### src/rtl/sync_fifo_pkg.sv
// rtl/sync_fifo_pkg.sv - shared types, constants and helpers for sync_fifo_pro
package sync_fifo_pkg;

  typedef enum logic {
    FIFO_STD  = 1'b0,
    FIFO_FWFT = 1'b1
  } fifo_mode_e;

  // Bit positions inside err_sticky
  localparam int ERR_OVF = 1;
  localparam int ERR_UNF = 0;

  // True when n is a positive power of two
  function automatic bit is_pow2(input int n);
    return (n > 0) && ((n & (n - 1)) == 0);
  endfunction

endpackage

### src/rtl/fifo_mem_2p.sv
// rtl/fifo_mem_2p.sv - DEPTH x DATA_WIDTH storage, sync write port, async read port
module fifo_mem_2p #(
  parameter int DEPTH      = 16,
  parameter int ADDR_WIDTH = 4,
  parameter int DATA_WIDTH = 8
) (
  input  logic                  clk,
  input  logic                  we,
  input  logic [ADDR_WIDTH-1:0] waddr,
  input  logic [DATA_WIDTH-1:0] wdata,
  input  logic [ADDR_WIDTH-1:0] raddr,
  output logic [DATA_WIDTH-1:0] rdata
);

  logic [DATA_WIDTH-1:0] mem [DEPTH];

  // Storage is deliberately not reset; only accepted writes touch it
  always_ff @(posedge clk) begin
    if (we) begin
      mem[waddr] <= wdata;
    end
  end

  assign rdata = mem[raddr];

endmodule

### src/rtl/sync_fifo_pro.sv
// rtl/sync_fifo_pro.sv - single-clock FIFO with FWFT option, count, thresholds and sticky errors
module sync_fifo_pro
  import sync_fifo_pkg::*;
#(
  parameter int DEPTH      = 16,
  parameter int PTR_WIDTH  = $clog2(DEPTH),
  parameter int DATA_WIDTH = 8,
  parameter int FWFT       = 0,
  parameter int AF_LEVEL   = DEPTH - 2,
  parameter int AE_LEVEL   = 2
) (
  input  logic                  clk,
  input  logic                  rst,
  input  logic                  wr_en,
  input  logic [DATA_WIDTH-1:0] w_data,
  output logic                  full,
  output logic                  almost_full,
  output logic                  overflow,
  input  logic                  rd_en,
  output logic [DATA_WIDTH-1:0] r_data,
  output logic                  empty,
  output logic                  almost_empty,
  output logic                  underflow,
  output logic [PTR_WIDTH:0]    count,
  output logic [1:0]            err_sticky,
  input  logic                  clr_err
);

  localparam fifo_mode_e MODE = (FWFT != 0) ? FIFO_FWFT : FIFO_STD;

  // Thresholds and depth resized to the count width for clean comparisons
  localparam int          AF_INT  = AF_LEVEL;
  localparam int          AE_INT  = AE_LEVEL;
  localparam int          DEP_INT = DEPTH;
  localparam logic [PTR_WIDTH:0] DEPTH_C = DEP_INT[PTR_WIDTH:0];
  localparam logic [PTR_WIDTH:0] AF_C    = AF_INT[PTR_WIDTH:0];
  localparam logic [PTR_WIDTH:0] AE_C    = AE_INT[PTR_WIDTH:0];

  if (!is_pow2(DEPTH) || (DEPTH < 4)) begin : g_bad_depth
    $fatal(1, "sync_fifo_pro: DEPTH must be a power of two and at least 4");
  end
  if ((AF_LEVEL < 1) || (AF_LEVEL > DEPTH)) begin : g_bad_af
    $fatal(1, "sync_fifo_pro: AF_LEVEL must lie in 1..DEPTH");
  end
  if ((AE_LEVEL < 0) || (AE_LEVEL > DEPTH - 1)) begin : g_bad_ae
    $fatal(1, "sync_fifo_pro: AE_LEVEL must lie in 0..DEPTH-1");
  end

  logic [PTR_WIDTH:0]    wr_ptr_q, wr_ptr_d;
  logic [PTR_WIDTH:0]    rd_ptr_q, rd_ptr_d;
  logic [PTR_WIDTH:0]    count_q, count_d;
  logic                  overflow_q, overflow_d;
  logic                  underflow_q, underflow_d;
  logic [1:0]            err_q, err_d;
  logic [DATA_WIDTH-1:0] data_q, data_d;

  logic                  wr_accept;
  logic                  rd_accept;
  logic [DATA_WIDTH-1:0] mem_rdata;

  // Flags are pure decodes of the registered count so they move with it
  assign full         = (count_q == DEPTH_C);
  assign empty        = (count_q == '0);
  assign almost_full  = (count_q >= AF_C);
  assign almost_empty = (count_q <= AE_C);
  assign count        = count_q;
  assign overflow     = overflow_q;
  assign underflow    = underflow_q;
  assign err_sticky   = err_q;

  assign wr_accept = wr_en && !full;
  assign rd_accept = rd_en && !empty;

  fifo_mem_2p #(
    .DEPTH      (DEPTH),
    .ADDR_WIDTH (PTR_WIDTH),
    .DATA_WIDTH (DATA_WIDTH)
  ) u_mem (
    .clk   (clk),
    .we    (wr_accept),
    .waddr (wr_ptr_q[PTR_WIDTH-1:0]),
    .wdata (w_data),
    .raddr (rd_ptr_q[PTR_WIDTH-1:0]),
    .rdata (mem_rdata)
  );

  // Next-state for pointers, occupancy, error pulses, sticky errors and read register
  always_comb begin
    wr_ptr_d    = wr_ptr_q;
    rd_ptr_d    = rd_ptr_q;
    count_d     = count_q;
    err_d       = err_q;
    data_d      = data_q;
    overflow_d  = wr_en && full;
    underflow_d = rd_en && empty;

    if (wr_accept) begin
      wr_ptr_d = wr_ptr_q + 1'b1;
    end
    if (rd_accept) begin
      rd_ptr_d = rd_ptr_q + 1'b1;
      // Popped word: registered output in standard mode, hold value in FWFT mode
      data_d   = mem_rdata;
    end

    case ({wr_accept, rd_accept})
      2'b10:   count_d = count_q + 1'b1;
      2'b01:   count_d = count_q - 1'b1;
      default: count_d = count_q;
    endcase

    // A new error in the same cycle as clr_err must survive the clear
    if (clr_err) begin
      err_d = 2'b00;
    end
    if (overflow_d) begin
      err_d[ERR_OVF] = 1'b1;
    end
    if (underflow_d) begin
      err_d[ERR_UNF] = 1'b1;
    end
  end

  // Control and data registers, cleared asynchronously by rst
  always_ff @(posedge clk or posedge rst) begin
    if (rst) begin
      wr_ptr_q    <= '0;
      rd_ptr_q    <= '0;
      count_q     <= '0;
      overflow_q  <= 1'b0;
      underflow_q <= 1'b0;
      err_q       <= 2'b00;
      data_q      <= '0;
    end else begin
      wr_ptr_q    <= wr_ptr_d;
      rd_ptr_q    <= rd_ptr_d;
      count_q     <= count_d;
      overflow_q  <= overflow_d;
      underflow_q <= underflow_d;
      err_q       <= err_d;
      data_q      <= data_d;
    end
  end

  // FWFT shows the head word live; while empty it falls back to the last popped word
  always_comb begin
    r_data = data_q;
    if ((MODE == FIFO_FWFT) && !empty) begin
      r_data = mem_rdata;
    end
  end

endmodule
### config.mk
export PLATFORM = ihp-sg13g2
export DESIGN_NAME = sync_fifo_pro
export DESIGN_NICKNAME = d
export VERILOG_FILES = /design/src/rtl/sync_fifo_pkg.sv /design/src/rtl/fifo_mem_2p.sv /design/src/rtl/sync_fifo_pro.sv
export SDC_FILE = /design/constraint.sdc
export NUM_CORES = 1
export LEC_CHECK = 0
export BUFFER_PORTS_ARGS = -buffer_cell sg13g2_buf_2
export CORE_ASPECT_RATIO = 2
export CORE_UTILIZATION = 33
export DETAILED_ROUTE_END_ITERATION = 12
export GPL_ROUTABILITY_DRIVEN = 0
export SLEW_MARGIN = 20
export SYNTH_ARGS = -nofsm -noshare
export SYNTH_HDL_FRONTEND = slang
export SYNTH_SLANG_ARGS = --single-unit
### constraint.sdc
create_clock -name clk -period 3.4 [get_ports clk]
set_clock_uncertainty 0.15 [all_clocks]
set_input_delay 0.17 -clock clk [delete_from_list [all_inputs] [get_ports clk]]
set_output_delay 0.17 -clock clk [all_outputs]
set_load 0.03 [all_outputs]
==> impl_metrics.ini, run 1 <==
[synth]
synth_cell_types = 34
yosys_warnings = 1
netlist_area_sq_um = 13100
synth.avg_cell_area_sq_um = 26.9
synthCells = 488
ys_seq_area_share_pct = 57.2
ys_seq_elements = 153
synth_flop_cell = dfrbpq_1
yosysTopAreaCell = dfrbpq_1
synth.top_cell.area_share_pct = 57.2
synth_area_leaders = dfrbpq_1 57%, mux2_1 20%, mux4_1 9.6%

[place]
place_ws_ps = 1110
portBuffers = 33
post-dp-hpwl_mm = 17.0

[layout]
regArea_sq_um = 7500
final_cell_mix = 153 x dfrbpq_1, 144 x mux2_1, 128 x tiehi
mostFrequentLayoutCell = dfrbpq_1
layout-drive-gt1-share_pct = 14.6
diodes = 0
nNetsFinal = 701
areaGrowthSynthToFinish_pct = 24.3
multi_input_area_sq_um = 4830
fillers = 2242

[min_path]
worstHoldPathCells = 3
hp-class = input pin to flop

[global_route]
grt_pass1_vias = 4578
grt_start_max_net_pins = 17
metal3_usage_pct = 7.53
grt_use_metal2_pct = 16.7
grtUsagemetal4_pct = 0
busiest_layer = Metal2
gr-total-overflow = 0
track_usage_pct = 5.82
grt_first_pass_wirelength_mm = 35.4
antenna_found_initial = 0

[detailed_routing]
first_pass_iters = 4
drtIter0Drc = 146
vias_per_cell = 6.16
wl_per_cell_microns = 33.8
num_vias = 4267
ant_nets = 0
drc = 0
drt_wl_total_mm = 23.5

[timing]
rsz0062_at_grt = no
fin_crit_sh_pct = 69.4
finalWorstSetupSlack_ps = 1040
setup_violations = 0
slew_headroom_pct = 52.9
slew_violations = 0
worst_slew_pin_slew_ps = 1180
setup_tns_ps = 0
drv_fanout = 1
hold_violations = 0
fmax_mhz = 424
period_needed_ps = 2360

[worst_setup_path]
startpoint_type = flop
rr_worst_depth = 4
cp.required_ps = 3410
crit_fanout = 8
endpoint_kind = flop
arrival_ps = 2370
setup.worst_path.class = flop to flop

[power]
p_int_mw = 6.88
p_clk_share_pct = 32.3
p_sw_mw = 1.87
p_per_area_nw_per_um2 = 537
power_frac_seq_pct = 45.5
power.leakage_nw = 1580
power_frac_comb_pct = 22.2
swShare_pct = 21.3
irDropWorstVdd_mv = 7.53

[clocking]
clk_latency_ps = 290
cts_root_buffer = buf_16
cts_made_buffers = 49
cts.path.max_buffers = 3
postCtsResizedCells = 0
cts_tree = built
cts_num_sinks = 153
htreeDepth = 5
clk_pin_slew_ps = 20
cts_setup_buffers = 0
cts_hold_buf = 10

[die]
start_util_pct = 33.3
io_pins = 34
coreArea_sq_um = 39300
die_w_microns = 176
fp.dieH_microns = 317
row_count = 74
design.die.area_sq_um = 55700
nWellTaps = 0

[run]
cap_viol_max_count = 0

[outcome]
status = complete, but fails checks
violations = max-fanout violations
worst max-delay path, cell delays in order, from the launching register on:
cell and delay [ps]:
dfrbpq_1 270, or4_1 230, o21ai_1 260, nor4_1 990, mux2_1 330
flip-flops by register name (all words and copies together) (netlist names):
signal / count
count: 5
err_sticky: 2
overflow: 1
r_data: 8
rd_ptr_q: 4
u_mem.mem: 128
underflow: 1
wr_ptr_q: 4
area by class of cell:
class                   instances  area share, %
clock buffers                  49           13.6
tie cells                     128           5.70
inverters                      11          0.379
flip-flops and latches        153           46.0
repair buffers                 78           4.41
multi-input cells             267           29.6
clock inverters                 7          0.234
final timing paths:
check / from / end / slack [ps]
setup / recovery: count[2] / u_mem.mem[14][3] / 1040
hold / removal: w_data[6] / u_mem.mem[7][6] / 100
setup reg to reg: count[2] / u_mem.mem[14][3] / 1040
hold reg to reg: r_data[6] / r_data[6] / 150
max in group asynchronous: rst / count[2] / 2290
min in group asynchronous: rst / rd_ptr_q[2] / 120
through the flow:
step	utilization [%]	hold WS (ps)	power (mW)	cell area [sq um]	cells
2_1_floorplan	-	91.2	5.52	14000	615
3_3_place_gp	35.3	138	5.84	13900	627
3_5_place_dp	35.3	142	5.92	13900	627
4_1_cts	41.4	58.5	8.79	16300	693
5_1_grt	41.4	64.1	9.06	16300	693
6_report	41.4	102	8.74	16300	693
power groups by stage:
| stage | Sequential [mW] | Clock [mW] | Combinational, mW |
|---|---|---|---|
| 6_report | 3.98 | 2.83 | 1.94 |
| 5_1_grt | 4.05 | 2.93 | 2.09 |
| 4_1_cts | 3.99 | 2.85 | 1.95 |
| 3_5_place_dp | 4.00 | 0 | 1.93 |
| 3_3_place_gp | 3.95 | 0 | 1.89 |
| 2_1_floorplan | 3.88 | 0 | 1.64 |
layer usage:
metal	vias up	part of all wire, %	routed length [microns]
Metal3	62	37	8580
Metal2	2031	62	14500
Metal1	2172	-	-
Metal5	-	0.013	3
Metal4	2	1.4	330
synthesized netlist by cell type (2+ instances only):
| cell type | count |
|---|---|
| dfrbpq_1 | 153 |
| mux2_1 | 144 |
| mux4_1 | 33 |
| buf_1 | 23 |
| buf_8 | 15 |
| buf_2 | 13 |
| xnor2_1 | 12 |
| inv_1 | 10 |
| nor2_1 | 10 |
| nand2_2 | 9 |
| o21ai_1 | 9 |
| nand2_1 | 6 |
| a22oi_1 | 5 |
| buf_4 | 5 |
| nor2b_1 | 5 |
| a21oi_1 | 4 |
| nand2b_1 | 4 |
| nor3_1 | 4 |
| nand3_1 | 3 |
| nand4_1 | 3 |
| and2_1 | 2 |
| nor3_2 | 2 |
| nor4_1 | 2 |
| nor4_2 | 2 |
cell families (layout without fill, tap and decap cells):
group / Yosys count / in the layout / share of synthesized area (%)
flip-flops: 153 / 153 / 57.2
other: 1 / 128 / 0.0554
AO/OA/AOI/OAI: 19 / 19 / 1.42
XOR/XNOR: 13 / 13 / 1.44
AND/OR/NAND/NOR: 58 / 58 / 4.44
buffers and inverters: 67 / 145 / 5.90
multiplexers: 177 / 177 / 29.5
Note: power is estimated with default switching activity, not from simulation.
==> run 2, diff against run 1 <==
==> constraint.sdc (replaced) <==
create_clock -name clk -period 2.46 [get_ports clk]
set_clock_uncertainty 0.15 [all_clocks]
set_input_delay 0.123 -clock clk [delete_from_list [all_inputs] [get_ports clk]]
set_output_delay 0.123 -clock clk [all_outputs]
set_load 0.03 [all_outputs]
==> run 2 against run 1 <==
The flow still finishes with violations (max-fanout violations). Via count grew 1.1%. Final cell count grew 1.4%. Critical path depth stayed put. Routed wire length is 0.35% lower. Combinational power up 39%. Register-to-register slack worse by 710 ps. Die area did not move. Sequential power grew 38%. Setup slack lost 710 ps. Non-clock buffer count rose by 10. Largest power group unchanged.
==> impl_metrics.ini, run 2 (same netlist as run 1, synthesis figures left out) <==
[clocking]
cts_num_sinks = 153
postCtsResizedCells = 0
cts_setup_buffers = 0
htreeDepth = 5
cts_tree = built
cts.path.max_buffers = 3
clk_latency_ps = 290
cts_root_buffer = buf_16
clk_pin_slew_ps = 20
cts_made_buffers = 49

[power]
p_sw_mw = 2.60
irDropWorstVdd_mv = 14.0
power_frac_seq_pct = 45.5
power_frac_comb_pct = 22.3
p_int_mw = 9.51
swShare_pct = 21.5
power.total_mw = 12.1
p_per_area_nw_per_um2 = 740
power.leakage_nw = 1570
p_clk_share_pct = 32.2

[detailed_routing]
vias_per_cell = 6.14
drtIter0Drc = 140
drc = 0
ant_nets = 0
drt_wl_total_mm = 23.4
first_pass_iters = 4
num_vias = 4315
wl_per_cell_microns = 33.3

[layout]
finalInstanceArea_sq_um = 16400
mostFrequentLayoutCell = dfrbpq_1
layout-drive-gt1-share_pct = 14.7
largest_reg_flops = 128
top_register = u_mem.mem
final_cell_mix = 153 x dfrbpq_1, 144 x mux2_1, 128 x tiehi
diodes = 0
nNetsFinal = 711
areaGrowthSynthToFinish_pct = 25.0

[die]
coreArea_sq_um = 39300
row_count = 74
fp.dieH_microns = 317
design.die.area_sq_um = 55700
die_w_microns = 176
nWellTaps = 0
start_util_pct = 33.3
io_pins = 34

[worst_setup_path]
critPathTopFamily = simple AND/OR/NAND/NOR gates
cp_cell_sequence = or4_1 -> o21ai_1 -> nor4_1 -> mux2_1
endpoint_kind = flop
crit_fanout = 8
cp.required_ps = 2470
arrival_ps = 2140
crit_cells = 4
critPathMaxStageDelay_ps = 940
slowest_stage = nor4_1
crit_buf_inv = 0
setup.worst_path.class = flop to flop
rr_worst_depth = 4
startpoint_type = flop

[min_path]
hp-class = input pin to flop
worstHoldPathCells = 3

[global_route]
grt_start_max_net_pins = 17
grt_pass1_vias = 4678
grt_first_pass_wirelength_mm = 35.5
gr-total-overflow = 0
antenna_found_initial = 0
track_usage_pct = 5.81

[timing]
worst_slew_pin_slew_ps = 1200
drv_fanout = 1
slew_headroom_pct = 52.0
rsz0062_at_grt = no
whs_ps = 63.5
period_needed_ps = 2130
setup_tns_ps = 0
hold_violations = 0
slew_violations = 0
finalWorstSetupSlack_ps = 333
fin_crit_sh_pct = 86.5
setup_violations = 0
fmax_mhz = 470

[place]
portBuffers = 33
place_area_sq_um = 13900
post-dp-hpwl_mm = 17.1
place_ws_ps = 254

[outcome]
status = complete, but fails checks
violations = max-fanout violations

[run]
cap_viol_max_count = 0
[run 2: routing by layer]
metal / global-route usage [%] / wire [microns] / vias up / share of wire [%]
Metal2: 16.3 / 14200 / 2041 / 61
Metal5: 0 / 14 / - / 0.060
Metal3: 7.46 / 8480 / 57 / 36
Metal4: 0.458 / 704 / 4 / 3.0
Metal1: - / - / 2213 / -
[run 2: power by group through the flow]
stage	Combinational [mW]	Sequential, mW	Clock (mW)
2_1_floorplan	2.27	5.36	0
3_3_place_gp	2.63	5.48	0
3_5_place_dp	2.68	5.54	0
4_1_cts	2.72	5.52	3.93
5_1_grt	2.90	5.60	4.05
6_report	2.70	5.51	3.90
[run 2: worst reg2reg max path: stages, from the launching register on]
cell,delay [ps]
dfrbpq_1,250
or4_1,210
o21ai_1,110
nor4_1,940
mux2_1,340
[run 2: per-stage QoR]
stage	std cells	util (%)
6_report	703	41.6
5_1_grt	703	41.6
4_1_cts	703	41.6
3_5_place_dp	636	35.4
3_3_place_gp	636	35.4
2_1_floorplan	615	-
[run 2: area by class of cell]
cell class                 instances  area (sq um)
sequential                       153          7500
tie                              128           929
inverter                          11          61.7
multi-input combinational        267          4830
clock buffer                      49          2220
clock inverter                     7          38.1
fill                            2247         23000
timing repair buffer              88           804
[run 2: what timing repair did]
action / in CTS / in global routing
hold buffers: 11 / 0
endpoints found under the setup margin: 0 / 0
endpoints found under the hold margin: 17 / 0
[run 2: path summary, 6_finish.rpt]
check,startpoint,to,slack (ps)
min,w_data[0],u_mem.mem[15][0],60
max,count[3],u_mem.mem[14][7],330
min in group asynchronous,rst,err_sticky[1],370
min reg2reg,err_sticky[0],err_sticky[0],150
max in group asynchronous,rst,wr_ptr_q[3],1300
max reg2reg,count[3],u_mem.mem[14][7],330
==> run 3, diff against run 2 <==
--- a/config.mk
+++ b/config.mk
@@ -5,10 +5,10 @@
 export SDC_FILE = /design/constraint.sdc
 export NUM_CORES = 1
 export LEC_CHECK = 0
-export BUFFER_PORTS_ARGS = -buffer_cell sg13g2_buf_2
 export CORE_ASPECT_RATIO = 2
-export CORE_UTILIZATION = 33
+export CORE_UTILIZATION = 45
 export DETAILED_ROUTE_END_ITERATION = 12
+export DONT_BUFFER_PORTS = 1
 export GPL_ROUTABILITY_DRIVEN = 0
 export SLEW_MARGIN = 20
 export SYNTH_ARGS = -nofsm -noshare
==> run 3 against run 2 <==
The run still ends with max-fanout violations unresolved. Setup slack better by 150 ps. Total power decreased by 9.9%. Clock power decreased by 28%. Sequential power about the same. Critical path type unchanged. Largest cell class unchanged. Largest power group unchanged. Highest routed layer is now Metal4.
==> impl_metrics.ini, run 3 (same netlist as run 1, synthesis figures left out) <==
[place]
place_ws_ps = 500
portBuffers = 0
post-dp-hpwl_mm = 16.0
place_area_sq_um = 13600

[worst_setup_path]
slowest_stage = nor2_1
crit_cells = 7
critPathTopFamily = simple AND/OR/NAND/NOR gates
crit_buf_inv = 2
arrival_ps = 2080
r2r_end = u_mem.mem[15][7]
rr_startpoint = count[2]
endpoint_kind = flop
r2r_setup_slack_ps = 480
cp.required_ps = 2560
cp_cell_sequence = buf_1 -> nor4_2 -> a21oi_2 -> nand3_1 -> nor2_1 -> buf_2 -> mux2_1
critPathMaxStageDelay_ps = 350
rr_worst_depth = 7
setup.worst_path.class = flop to flop
startpoint_type = flop
crit_fanout = 7

[global_route]
antenna_found_initial = 0
gr-total-overflow = 0
track_usage_pct = 7.28
grt_first_pass_wirelength_mm = 34.2
grt_pass1_vias = 4392
grt_start_max_net_pins = 17

[detailed_routing]
drt_wl_total_mm = 23.2
drtIter0Drc = 138
wl_per_cell_microns = 34.4
first_pass_iters = 4
ant_nets = 0
vias_per_cell = 6.21
drc = 0
num_vias = 4196

[power]
power.leakage_nw = 930
p_per_area_nw_per_um2 = 708
power_frac_seq_pct = 50.7
p_int_mw = 8.50
irDropWorstVdd_mv = 13.3
swShare_pct = 22.1
p_clk_share_pct = 25.5
power_frac_comb_pct = 23.8
p_sw_mw = 2.42

[timing]
period_needed_ps = 1980
setup_violations = 0
slew_violations = 0
rsz0062_at_grt = no
fin_crit_sh_pct = 80.4
fmax_mhz = 506
worst_slew_pin_slew_ps = 1160
whs_ps = 123
slew_headroom_pct = 53.9
setup_tns_ps = 0
hold_violations = 0
finalWorstSetupSlack_ps = 482
drv_fanout = 1

[die]
nWellTaps = 0
coreArea_sq_um = 28600
design.die.area_sq_um = 43000
start_util_pct = 45.9
io_pins = 34
row_count = 63
die_w_microns = 156
fp.dieH_microns = 276

[min_path]
hp-start = clr_err
min_to = err_sticky[0]
hp-class = input pin to flop
worstHoldPathCells = 3

[run]
cap_viol_max_count = 0

[clocking]
cts_made_buffers = 49
cts_root_buffer = buf_8
clk_latency_ps = 370
clk_pin_slew_ps = 30
cts_num_sinks = 153
cts_tree = built
cts.path.max_buffers = 3
htreeDepth = 5

[layout]
finalInstanceArea_sq_um = 15400
top_register = u_mem.mem
largest_reg_flops = 128
utilization_pct = 54.0
diodes = 0
fillers = 1493
layout-drive-gt1-share_pct = 10.4
mostFrequentLayoutCell = dfrbpq_1
nNetsFinal = 684
areaGrowthSynthToFinish_pct = 17.7
final_cell_mix = 153 x dfrbpq_1, 144 x mux2_1, 128 x tiehi

[outcome]
violations = max-fanout violations
status = complete, but fails checks
==> run 3: cell types whose count changed in the layout (fill, tap and decap cells not counted), sizes merged <==
cell         before  now
dlygate4sd3      11   13
buf             126   97
==> run 3: how the worst max path moves through the flow <==
stage,from,to
2_1_floorplan,count[2],rd_ptr_q[3]
3_3_place_gp,count[2],u_mem.mem[14][6]
3_5_place_dp,count[2],u_mem.mem[15][7]
4_1_cts,count[2],u_mem.mem[14][5]
5_1_grt,count[2],u_mem.mem[14][4]
6_report,count[2],u_mem.mem[15][7]
==> run 3: power by group through the flow <==
stage	clock network [mW]	registers, mW	logic [mW]
final	2.79	5.54	2.59
after floorplan	0	5.36	2.27
after global placement	0	5.53	2.49
after CTS	2.81	5.55	2.60
after global routing	2.93	5.63	2.79
after detailed placement	0	5.57	2.53
==> run 3: what timing repair did <==
action | 4_1_cts | 5_1_grt
hold buffers | 13 | 0
hold endpoints to repair | 151 | 0
resized for setup | 0 | 0
setup buffers | 0 | 0
==> run 3: metal layers <==
metal	wire, microns	share of wire, %	global-route usage (%)	vias up
Metal1	-	-	-	2158
Metal2	13700	59	19.8	1984
Metal3	9020	39	10.1	54
Metal4	533	2.3	0.247	0
Metal5	0	0	0	-
==> run 3: worst reg2reg max path, stage by stage (launching register included) <==
cell and delay, ps:
dfrbpq_1 180, buf_1 250, nor4_2 130, a21oi_2 170
nand3_1 230, nor2_1 350, buf_2 220, mux2_1 180
==> run 3: final cells by class <==
class | instances | area, sq um | area share (%)
Sequential cell | 153 | 7500 | 48.6
Multi-Input combinational cell | 267 | 4830 | 31.3
Clock inverter | 7 | 38.1 | 0.247
Tie cell | 128 | 929 | 6.02
Clock buffer | 49 | 1500 | 9.75
Timing Repair Buffer | 61 | 566 | 3.67
Inverter | 11 | 61.7 | 0.400
==> run 3: per-stage QoR <==
stage                     power [mW]  cells
after global routing            11.3    676
after global placement          8.02    591
after floorplan                 7.64    615
after detailed placement        8.10    591
final                           10.9    676
after CTS                       10.9    660
